### src/rtl/sample_sequencer_if.sv
// Handshake bundle between the sample sequencer (master) and its ADC, processor
// and DAC/PWM neighbours (slave).
interface sample_sequencer_if #(
  parameter int unsigned DW = 10
);
  logic          adc_start;
  logic          adc_channel;
  logic [DW-1:0] adc_data;
  logic          adc_valid;
  logic          proc_start;
  logic [DW-1:0] proc_a;
  logic [DW-1:0] proc_b;
  logic [DW-1:0] proc_dout;
  logic          proc_done;
  logic [DW-1:0] dac_data;
  logic          dac_load;

  modport master (
    output adc_start, adc_channel,
    input  adc_data, adc_valid,
    output proc_start, proc_a, proc_b,
    input  proc_dout, proc_done,
    output dac_data, dac_load
  );

  modport slave (
    input  adc_start, adc_channel,
    output adc_data, adc_valid,
    input  proc_start, proc_a, proc_b,
    output proc_dout, proc_done,
    input  dac_data, dac_load
  );
endinterface

### src/rtl/sample_sequencer.sv
// Per-sample scheduler: on each tick converts CH0 then CH1, runs one processor pass
// and loads the result into the DAC/PWM register, with wait timeout and overrun flags.
module sample_sequencer #(
  parameter int unsigned DW          = 10,
  parameter int unsigned TIMEOUT_CYC = 4000,
  parameter int unsigned TW          = 13
) (
  input  logic               sysclk,
  input  logic               rst_n,
  input  logic               tick,
  input  logic               clr_flags,
  sample_sequencer_if.master bus,
  output logic               busy,
  output logic               overrun,
  output logic               timeout_err
);

  typedef enum logic [2:0] {
    IDLE,
    CONV0,
    WAIT0,
    CONV1,
    WAIT1,
    PROC,
    WAITP,
    LOAD
  } state_t;

  localparam logic [TW-1:0] CNT_LIMIT = TW'(TIMEOUT_CYC - 1);

  state_t        state;
  logic [TW-1:0] wait_cnt;
  logic          adc_start_q;
  logic          adc_channel_q;
  logic          proc_start_q;
  logic          dac_load_q;
  logic [DW-1:0] proc_a_q;
  logic [DW-1:0] proc_b_q;
  logic [DW-1:0] dac_data_q;
  logic          in_wait;
  logic          pulse_seen;
  logic          abort;

  // Only the pulse belonging to the current wait state counts; the expected pulse
  // wins over an expiring counter in the same cycle.
  always_comb begin
    in_wait    = 1'b0;
    pulse_seen = 1'b0;
    case (state)
      WAIT0, WAIT1: begin
        in_wait    = 1'b1;
        pulse_seen = bus.adc_valid;
      end
      WAITP: begin
        in_wait    = 1'b1;
        pulse_seen = bus.proc_done;
      end
      default: begin
        in_wait    = 1'b0;
        pulse_seen = 1'b0;
      end
    endcase
    abort = in_wait && !pulse_seen && (wait_cnt == CNT_LIMIT);
  end

  always_ff @(posedge sysclk or negedge rst_n) begin
    if (!rst_n) begin
      state         <= IDLE;
      wait_cnt      <= '0;
      adc_start_q   <= 1'b0;
      adc_channel_q <= 1'b0;
      proc_start_q  <= 1'b0;
      dac_load_q    <= 1'b0;
      proc_a_q      <= '0;
      proc_b_q      <= '0;
      dac_data_q    <= '0;
      busy          <= 1'b0;
      overrun       <= 1'b0;
      timeout_err   <= 1'b0;
    end else begin
      adc_start_q  <= 1'b0;
      proc_start_q <= 1'b0;
      dac_load_q   <= 1'b0;

      if (tick && busy) begin
        overrun <= 1'b1;
      end else if (clr_flags) begin
        overrun <= 1'b0;
      end

      if (abort) begin
        timeout_err <= 1'b1;
      end else if (clr_flags) begin
        timeout_err <= 1'b0;
      end

      // Strobes and busy are set on the transition into their state so that they
      // are registered yet line up exactly with the state they belong to.
      case (state)
        IDLE: begin
          if (tick) begin
            state         <= CONV0;
            busy          <= 1'b1;
            adc_start_q   <= 1'b1;
            adc_channel_q <= 1'b0;
          end
        end
        CONV0: begin
          state    <= WAIT0;
          wait_cnt <= '0;
        end
        WAIT0: begin
          if (pulse_seen) begin
            proc_a_q      <= bus.adc_data;
            state         <= CONV1;
            adc_start_q   <= 1'b1;
            adc_channel_q <= 1'b1;
          end else if (abort) begin
            state <= IDLE;
            busy  <= 1'b0;
          end else begin
            wait_cnt <= wait_cnt + TW'(1);
          end
        end
        CONV1: begin
          state    <= WAIT1;
          wait_cnt <= '0;
        end
        WAIT1: begin
          if (pulse_seen) begin
            proc_b_q     <= bus.adc_data;
            state        <= PROC;
            proc_start_q <= 1'b1;
          end else if (abort) begin
            state <= IDLE;
            busy  <= 1'b0;
          end else begin
            wait_cnt <= wait_cnt + TW'(1);
          end
        end
        PROC: begin
          state    <= WAITP;
          wait_cnt <= '0;
        end
        WAITP: begin
          if (pulse_seen) begin
            dac_data_q <= bus.proc_dout;
            state      <= LOAD;
            dac_load_q <= 1'b1;
          end else if (abort) begin
            state <= IDLE;
            busy  <= 1'b0;
          end else begin
            wait_cnt <= wait_cnt + TW'(1);
          end
        end
        LOAD: begin
          state <= IDLE;
          busy  <= 1'b0;
        end
        default: begin
          state <= IDLE;
          busy  <= 1'b0;
        end
      endcase
    end
  end

  assign bus.adc_start   = adc_start_q;
  assign bus.adc_channel = adc_channel_q;
  assign bus.proc_start  = proc_start_q;
  assign bus.proc_a      = proc_a_q;
  assign bus.proc_b      = proc_b_q;
  assign bus.dac_data    = dac_data_q;
  assign bus.dac_load    = dac_load_q;

endmodule
### src/flat_wrapper.sv
// flat-port wrapper written by rule: the top's interface ports become plain ports
module sample_sequencer_flat 
#(
  parameter int unsigned DW          = 10,
  parameter int unsigned TIMEOUT_CYC = 4000,
  parameter int unsigned TW          = 13
)
  (sysclk, rst_n, tick, clr_flags, busy, overrun, timeout_err, bus_adc_start, bus_adc_channel, bus_adc_data, bus_adc_valid, bus_proc_start, bus_proc_a, bus_proc_b, bus_proc_dout, bus_proc_done, bus_dac_data, bus_dac_load);
  sample_sequencer_if #(.DW(DW)) bus_i ();
  input  logic sysclk;
  input  logic rst_n;
  input  logic tick;
  input  logic clr_flags;
  output logic busy;
  output logic overrun;
  output logic timeout_err;
  output wire logic [$bits(bus_i.adc_start)-1:0] bus_adc_start;
  output wire logic [$bits(bus_i.adc_channel)-1:0] bus_adc_channel;
  input wire logic [$bits(bus_i.adc_data)-1:0] bus_adc_data;
  input wire logic [$bits(bus_i.adc_valid)-1:0] bus_adc_valid;
  output wire logic [$bits(bus_i.proc_start)-1:0] bus_proc_start;
  output wire logic [$bits(bus_i.proc_a)-1:0] bus_proc_a;
  output wire logic [$bits(bus_i.proc_b)-1:0] bus_proc_b;
  input wire logic [$bits(bus_i.proc_dout)-1:0] bus_proc_dout;
  input wire logic [$bits(bus_i.proc_done)-1:0] bus_proc_done;
  output wire logic [$bits(bus_i.dac_data)-1:0] bus_dac_data;
  output wire logic [$bits(bus_i.dac_load)-1:0] bus_dac_load;
  assign bus_adc_start = bus_i.adc_start;
  assign bus_adc_channel = bus_i.adc_channel;
  assign bus_i.adc_data = bus_adc_data;
  assign bus_i.adc_valid = bus_adc_valid;
  assign bus_proc_start = bus_i.proc_start;
  assign bus_proc_a = bus_i.proc_a;
  assign bus_proc_b = bus_i.proc_b;
  assign bus_i.proc_dout = bus_proc_dout;
  assign bus_i.proc_done = bus_proc_done;
  assign bus_dac_data = bus_i.dac_data;
  assign bus_dac_load = bus_i.dac_load;
  sample_sequencer #(.DW(DW), .TIMEOUT_CYC(TIMEOUT_CYC), .TW(TW)) u_core (.sysclk(sysclk), .rst_n(rst_n), .tick(tick), .clr_flags(clr_flags), .bus(bus_i), .busy(busy), .overrun(overrun), .timeout_err(timeout_err));
endmodule
### config.mk
export PLATFORM = ihp-sg13g2
export DESIGN_NAME = sample_sequencer_flat
export DESIGN_NICKNAME = d
export VERILOG_FILES = /design/src/rtl/sample_sequencer_if.sv /design/src/rtl/sample_sequencer.sv /design/src/flat_wrapper.sv
export SDC_FILE = /design/constraint.sdc
export NUM_CORES = 1
export LEC_CHECK = 0
export ABC_AREA = 1
export ABC_CLOCK_PERIOD_IN_PS = 1200
export BUFFER_PORTS_ARGS = -buffer_cell sg13g2_buf_4
export CORE_UTILIZATION = 40
export CTS_BUF_LIST = sg13g2_buf_8 sg13g2_buf_16
export DETAILED_ROUTE_END_ITERATION = 10
export PLACE_DENSITY = 0.63
export SYNTH_ARGS = -nofsm -noshare
export SYNTH_HDL_FRONTEND = slang
export SYNTH_SLANG_ARGS = --single-unit
### constraint.sdc
create_clock -name sysclk -period 1.2 [get_ports sysclk]
set_clock_uncertainty 0.1 [all_clocks]
set_input_delay 0.12 -clock sysclk [delete_from_list [all_inputs] [get_ports sysclk]]
set_output_delay 0.12 -clock sysclk [all_outputs]
set_load 0.02 [all_outputs]
==> metrics.csv, run 1 <==
stage,metric,value,unit
outcome,outcome,finished clean,
synth,yosys-top-cells-area,"dfrbpq_1 58%, nand2_1 9.9%, nand2_2 6.6%, o21ai_1 5.9%, mux2_1 4.1%",
die,num_io_pins,63,
timing,fmax,852,MHz
setup_path,required,1.16,ns
timing,slew_headroom,90.6,%
die,fp-row-count,27,
die,taps,0,
placement,io_buffers,62,
cells_and_area,syn2layout_area_growth,37.6,%
clock_tree,clockBufferDepth,2,
timing,fin_crit_sh,97.8,%
clock_tree,clkTransAtPathRegs,0.03,ns
synth,ys_top_cells_by_count,"61 x nand2_1, 53 x dfrbpq_1, 30 x inv_1, 29 x o21ai_1, 27 x nand2_2",
power,p_int,0.00501,W
power,swShare,27.3,%
routing,drtIter0Drc,70,
power,p_leak,331,nW
timing,finalSetupTns,0,ns
synth,avgSynthCellArea,16.9,sq um
timing,fin_crit,1.17,ns
placement,placed_area,5800,sq um
power,pwr-share-clk,14.4,%
clock_tree,clk_latency,0.17,ns
routing,postRouteAntennaNets,0,
synth,yosys_register_bits,53,
global_routing,grt_remaining_overflow,0,
setup_path,arrival,1.14,ns
synth,synthesis.area,4480,sq um
synth,ys_types,22,
setup_path,reg2reg_slack,0.03,ns
hold_path,holdCritPathClass,input port to flip-flop,
placement,place_congestion,0.491,
global_routing,grt_pass1_vias,2202,
synth,synthFlopType,dfrbpq_1,
synth,syn_inst,265,
setup_path,path_cells,nand2_2 -> nor3_2 -> nand3_1 -> buf_4 -> nor2_2 -> nand2_2 -> buf_2 -> nor2_2 -> nor2_2 -> nand2_2 -> nand2_2,
timing,slew_viol_final,0,
synth,synth_nets,291,
power,p_comb_share,34.5,%
cells_and_area,drive_gt1_share,37.0,%
global_routing,grt_max_degree,9,
global_routing,grtUsageTotal,6.09,%
cells_and_area,diodes,0,
timing,rsz0062_at_grt,yes,
clock_tree,cts_sinks,53,
setup_path,cp_slowest_stage_delay,0.19,ns
routing,wl_per_cell,21.6,um
timing,setup_violations,0,
die,die-width,141,um
timing,hold_viol,0,
power,power,0.00689,W
job,max_cap_violations,0,
setup_path,crit_type,flip-flop to flip-flop,
setup_path,worstPathMaxFanout,4,
power,peakVddDrop,0.0233,V
die,core_area,10700,sq um
power,seq_power_share,51.2,%
synth,synth_top_area_share,58.0,%
setup_path,worstSetupEndpointType,flip-flop,
routing,post-route-drc-count,0,
power,power.switching,0.00188,W
routing,vias,2094,
cells_and_area,stdcell_area,6160,sq um
routing,wirelength,8490,um
synth,ys_warn_count,1,
setup_path,slowest_stage,dfrbpq_2,
timing,tightest_slew,0.237,ns
global_routing,antenna_found_initial,0,
clock_tree,ctsHtreeMaxLevel,3,
clock_tree,cts_made_buffers,9,
synth,synth_area_leader_cell,dfrbpq_1,
power,p_per_area,1120,nW/um^2
routing,viasPerCell,5.34,
setup_path,cp_common_cell,nand2_2,
setup_path,startpoint_type,flip-flop,
die,die_area,19800,sq um
synth,seq_area_frac_synth,58.0,%
die,die_y,141,um
global_routing,grt_pass1_wl,13600,um
clock_tree,cts_tree,built,
routing,drtPass1Iterations,4,
die,start_util,41.8,%
cells_and_area,nets,417,
synth,synth.most_common_cell,nand2_1,
placement,hpwl,6740,um
clock_tree,cts_root_buf,buf_8,
timing,fanout_violations,0,
-- power groups by stage --
stage	registers [W]	logic, W	clock network (W)
2_1_floorplan	0.00381	0.000872	0
3_3_place_gp	0.00353	0.00232	0
3_5_place_dp	0.00354	0.00234	0
4_1_cts	0.00352	0.00235	0.00101
5_1_grt	0.00358	0.00260	0.00109
6_report	0.00353	0.00238	0.000989
-- logic make-up (layout without fill, tap and decap cells) --
family,Yosys count,count (layout),synth area share (%)
mux,10,10,4.05
buf+inv,38,165,5.47
flops,53,53,58.0
compound gates,42,42,8.75
xor+xnor,1,1,0.324
simple gates,121,121,23.5
-- placed cells by master, fill, tap and decap left out --
master	n
buf_2	10
buf_4	66
xnor2_1	1
dfrbpq_1	49
dlygate4sd3_1	1
nand4_1	1
nand2b_1	3
o21ai_1	29
or2_1	1
dfrbpq_2	4
nor4_2	1
nand2_1	53
nand3_1	7
nor2_2	8
a21oi_2	3
a21oi_1	10
inv_2	1
buf_8	13
inv_1	32
nor3_1	2
nor3_2	3
nor2_1	6
nand2_2	35
buf_1	42
mux2_1	10
nor2b_2	1
-- layout make-up --
type	instances	area (sq um)
Clock inverter	3	16.3
Inverter	30	165
Sequential cell	53	2600
Multi-Input combinational cell	174	1700
Fill cell	585	4570
Clock buffer	9	212
Timing Repair Buffer	123	1460
-- metal layers --
layer	vias up	share of wire (%)	wire [um]	global-route usage, %
Metal1	1143	-	-	-
Metal2	936	57	4850	16.1
Metal3	15	42	3580	9.13
Metal4	0	0.70	59	0
Metal5	-	0	0	0
-- per-stage QoR --
step	hold slack, ns	util [%]	cells	setup slack (ns)
global placement	0.181	54.1	374	0.0115
CTS	0.0135	56.4	387	0.0147
floorplan	0.101	-	265	0.0196
global route	0.0157	57.4	392	-0.0614
finish	0.0234	57.4	392	0.0267
detailed placement	0.184	54.1	374	0.00601
-- registers in the layout, summed over array words and instances (netlist names) --
| register | cells |
|---|---|
| u_core.bus.proc_start | 1 |
| u_core.bus.adc_channel | 1 |
| u_core.bus.dac_data | 10 |
| u_core.wait_cnt | 13 |
| u_core.bus.proc_a | 10 |
| u_core.bus.adc_start | 1 |
| u_core.bus.proc_b | 10 |
| u_core.overrun | 1 |
| u_core.state | 3 |
| u_core.bus.dac_load | 1 |
| u_core.timeout_err | 1 |
| u_core.busy | 1 |
-- critical path, delay by kind of cell, from the launching register on --
| kind | cells | cell delay (ns) |
|---|---|---|
| and+or+nand+nor | 9 | 0.58 |
| buffers and inverters | 2 | 0.18 |
| DFF | 1 | 0.19 |
-- final timing paths --
check | from | end | depth (start not counted)
setup / recovery | u_core.wait_cnt[1] | u_core.wait_cnt[12] | 11
hold / removal | tick | u_core.overrun | 3
setup reg to reg | u_core.wait_cnt[1] | u_core.wait_cnt[12] | 11
hold reg to reg | u_core.bus.proc_b[4] | u_core.bus.proc_b[4] | 2
max in group asynchronous | rst_n | u_core.bus.dac_data[8] | 3
min in group asynchronous | rst_n | u_core.wait_cnt[3] | 1
-- repair_timing --
item	CTS	global route
setup buffers	0	5
resized for setup	1	22
endpoints found under the setup margin	4	29
hold buffers	1	0
pin swaps	0	15
cloned	0	0
hold endpoints to repair	2	0
Note: power is estimated with default switching activity, not from simulation.
==> run 2: changes to the inputs <==
CORE_UTILIZATION = 48   (was 40)
PLACE_DENSITY = 0.74   (was 0.63)
==> run 2 against run 1 <==
Effect of this change:
- via count decreased by 0.48%
- critical path depth decreased by 2
- sequential share of layout area is 0.37 points higher
- largest cell class unchanged
- highest routed layer unchanged
==> metrics.csv, run 2 (synthesis gave the netlist of run 1 again) <==
stage,metric,value,unit,change
timing,fin_crit,1.18,ns,+0.00178 ns
global_routing,grt_remaining_overflow,0,,unchanged
power,p_leak,229,nW,-31%
routing,viasPerCell,5.37,,+0.55%
global_routing,grt_max_degree,9,,unchanged
setup_path,cp_slowest_stage_delay,0.19,ns,about the same
cells_and_area,diodes,0,,unchanged
cells_and_area,syn2layout_area_growth,36.5,%,
die,num_io_pins,63,,unchanged
timing,slew_headroom,91.1,%,+0.53 points
job,max_cap_violations,0,,unchanged
clock_tree,clkTransAtPathRegs,0.03,ns,about the same
setup_path,cp_common_cell,nand2_2,,
die,die_y,132,um,-6.5%
routing,wirelength,8510,um,+0.29%
setup_path,critPathCapture,u_core.wait_cnt[11],,
routing,wl_per_cell,21.9,um,+1.3%
setup_path,rr_worst_depth,9,,-2
setup_path,required,1.16,ns,about the same
setup_path,worstPathMaxFanout,5,,+1
setup_path,startpoint_type,flip-flop,,
routing,post-route-drc-count,0,,unchanged
die,core_area,9070,sq um,-15%
cells_and_area,nets,413,,-0.96%
global_routing,grt_pass1_vias,2195,,-0.32%
outcome,outcome,finished clean,,
timing,fin_crit_sh,97.9,%,+0.15 points
setup_path,r2r-start,u_core.wait_cnt[1],,
timing,hold_viol,0,,unchanged
hold_path,holdCritPathClass,input port to flip-flop,,
timing,hold-worst-slack,0.0170,ns,-0.00638 ns
cells_and_area,fin_cells,388,,-1.0%
setup_path,r2r-end,u_core.wait_cnt[11],,
placement,place_worst_setup_slack,-0.0424,ns,-0.0484 ns
die,fp-row-count,25,,-7.4%
placement,io_buffers,62,,unchanged
die,start_util,49.4,%,+7.6 points
clock_tree,cts_root_buf,buf_8,,
timing,tightest_slew,0.223,ns,-0.0133 ns
clock_tree,clockBufferDepth,2,,unchanged
power,peakVddDrop,0.0133,V,-43%
cells_and_area,regMostFlops,u_core.wait_cnt,,
routing,postRouteAntennaNets,0,,unchanged
placement,hpwl,6660,um,-1.1%
timing,fanout_violations,0,,unchanged
global_routing,antenna_found_initial,0,,unchanged
cells_and_area,final_common_cell,buf_4,,
placement,place_congestion,0.493,,+0.49%
setup_path,startpoint,u_core.wait_cnt[1],,
die,die-width,132,um,-6.5%
power,p_per_area,1130,nW/um^2,+0.72%
setup_path,crit_type,flip-flop to flip-flop,,
die,die_area,17300,sq um,-13%
setup_path,reg2reg_slack,0.02,ns,about the same
cells_and_area,n_fill_cell,458,,-22%
setup_path,slowest_stage,dfrbpq_2,,
cells_and_area,most-common-layout-cells,"67 x buf_4, 49 x nand2_1, 48 x dfrbpq_1",,
timing,rsz0062_at_grt,yes,,
setup_path,arrival,1.13,ns,about the same
timing,setup_violations,0,,unchanged
setup_path,path_cells,nand2_2 -> nor3_2 -> nand3_1 -> buf_4 -> nor2b_2 -> nand3_1 -> a21oi_2 -> nand2_2 -> nand2_2,,
clock_tree,cts_tree,built,,
global_routing,grt_pass1_wl,13400,um,-0.90%
cells_and_area,drive_gt1_share,37.9,%,+0.90 points
clock_tree,cts_sinks,53,,unchanged
routing,vias,2084,,-0.48%
setup_path,worstSetupEndpointType,flip-flop,,
timing,worst_slack,0.0249,ns,-0.00178 ns
routing,drtPass1Iterations,4,,unchanged
global_routing,grtUsageTotal,6.84,%,+0.75 points
routing,drtIter0Drc,94,,+34%
timing,slew_viol_final,0,,unchanged
placement,dp.cells,368,,-1.6%
die,taps,0,,unchanged
cells_and_area,largest_reg_flops,13,,unchanged
clock_tree,clk_latency,0.17,ns,about the same
clock_tree,cts_made_buffers,9,,unchanged
timing,fmax,851,MHz,-0.15%
clock_tree,ctsHtreeMaxLevel,3,,unchanged
-- run 2: cell count changes in the layout (fill, tap and decap cells not counted), sizes merged --
cell and change:
buf -4
-- run 2: what timing repair did --
| action | in CTS | in global routing |
|---|---|---|
| hold buffers | 1 | 0 |
| setup buffers | 1 | 7 |
| endpoints found under the hold margin | 2 | 0 |
| resized for setup | 3 | 26 |
| pin swaps | 1 | 23 |
| setup endpoints to repair | 20 | 33 |
-- run 2: worst min path at each step --
stage                               from                    to  slack, ns  depth (start not counted)
floorplan                      clr_flags        u_core.overrun       0.10                          1
global placement    u_core.bus.proc_b[6]  u_core.bus.proc_b[6]       0.18                          2
detailed placement  u_core.bus.proc_a[0]  u_core.bus.proc_a[0]       0.19                          2
CTS                                 tick        u_core.overrun      0.008                          3
global route                        tick        u_core.overrun       0.01                          3
finish                              tick        u_core.overrun       0.02                          3
-- run 2: final cells by class --
type	count	area, sq um	area share (%)
Clock buffer	9	212	3.47
Inverter	30	167	2.73
Clock inverter	3	16.3	0.267
Timing Repair Buffer	119	1410	23.0
Multi-Input combinational cell	174	1710	27.9
Sequential cell	53	2610	42.6
-- run 2: where the power goes --
group          internal (W)  switching (W)
Clock              0.000560       0.000423
Sequential          0.00329       0.000234
Combinational       0.00114        0.00124
Total               0.00499        0.00189
-- run 2: through the flow --
step	TNS [ns]	power, W	cell area [sq um]	util [%]
floorplan	0	0.00468	4480	-
global placement	-0.0196	0.00577	5710	62.9
detailed placement	-0.308	0.00583	5710	62.9
CTS	0	0.00683	5980	65.9
global route	-0.821	0.00721	6110	67.4
finish	0	0.00689	6110	67.4
-- run 2: per-layer routing --
layer | part of all wire, % | wire (um) | GRT usage (%)
Metal2 | 58 | 4960 | 18.3
Metal5 | 0 | 0 | 0
Metal3 | 41 | 3490 | 10.1
Metal4 | 0.75 | 64 | 0
-- run 2: worst max-delay path, delay by kind of cell, from the launching register on --
family,cells,cell delay (ns)
AO/OA/AOI/OAI,1,0.08
buffers and inverters,1,0.10
flip-flops,1,0.19
AND/OR/NAND/NOR,7,0.59
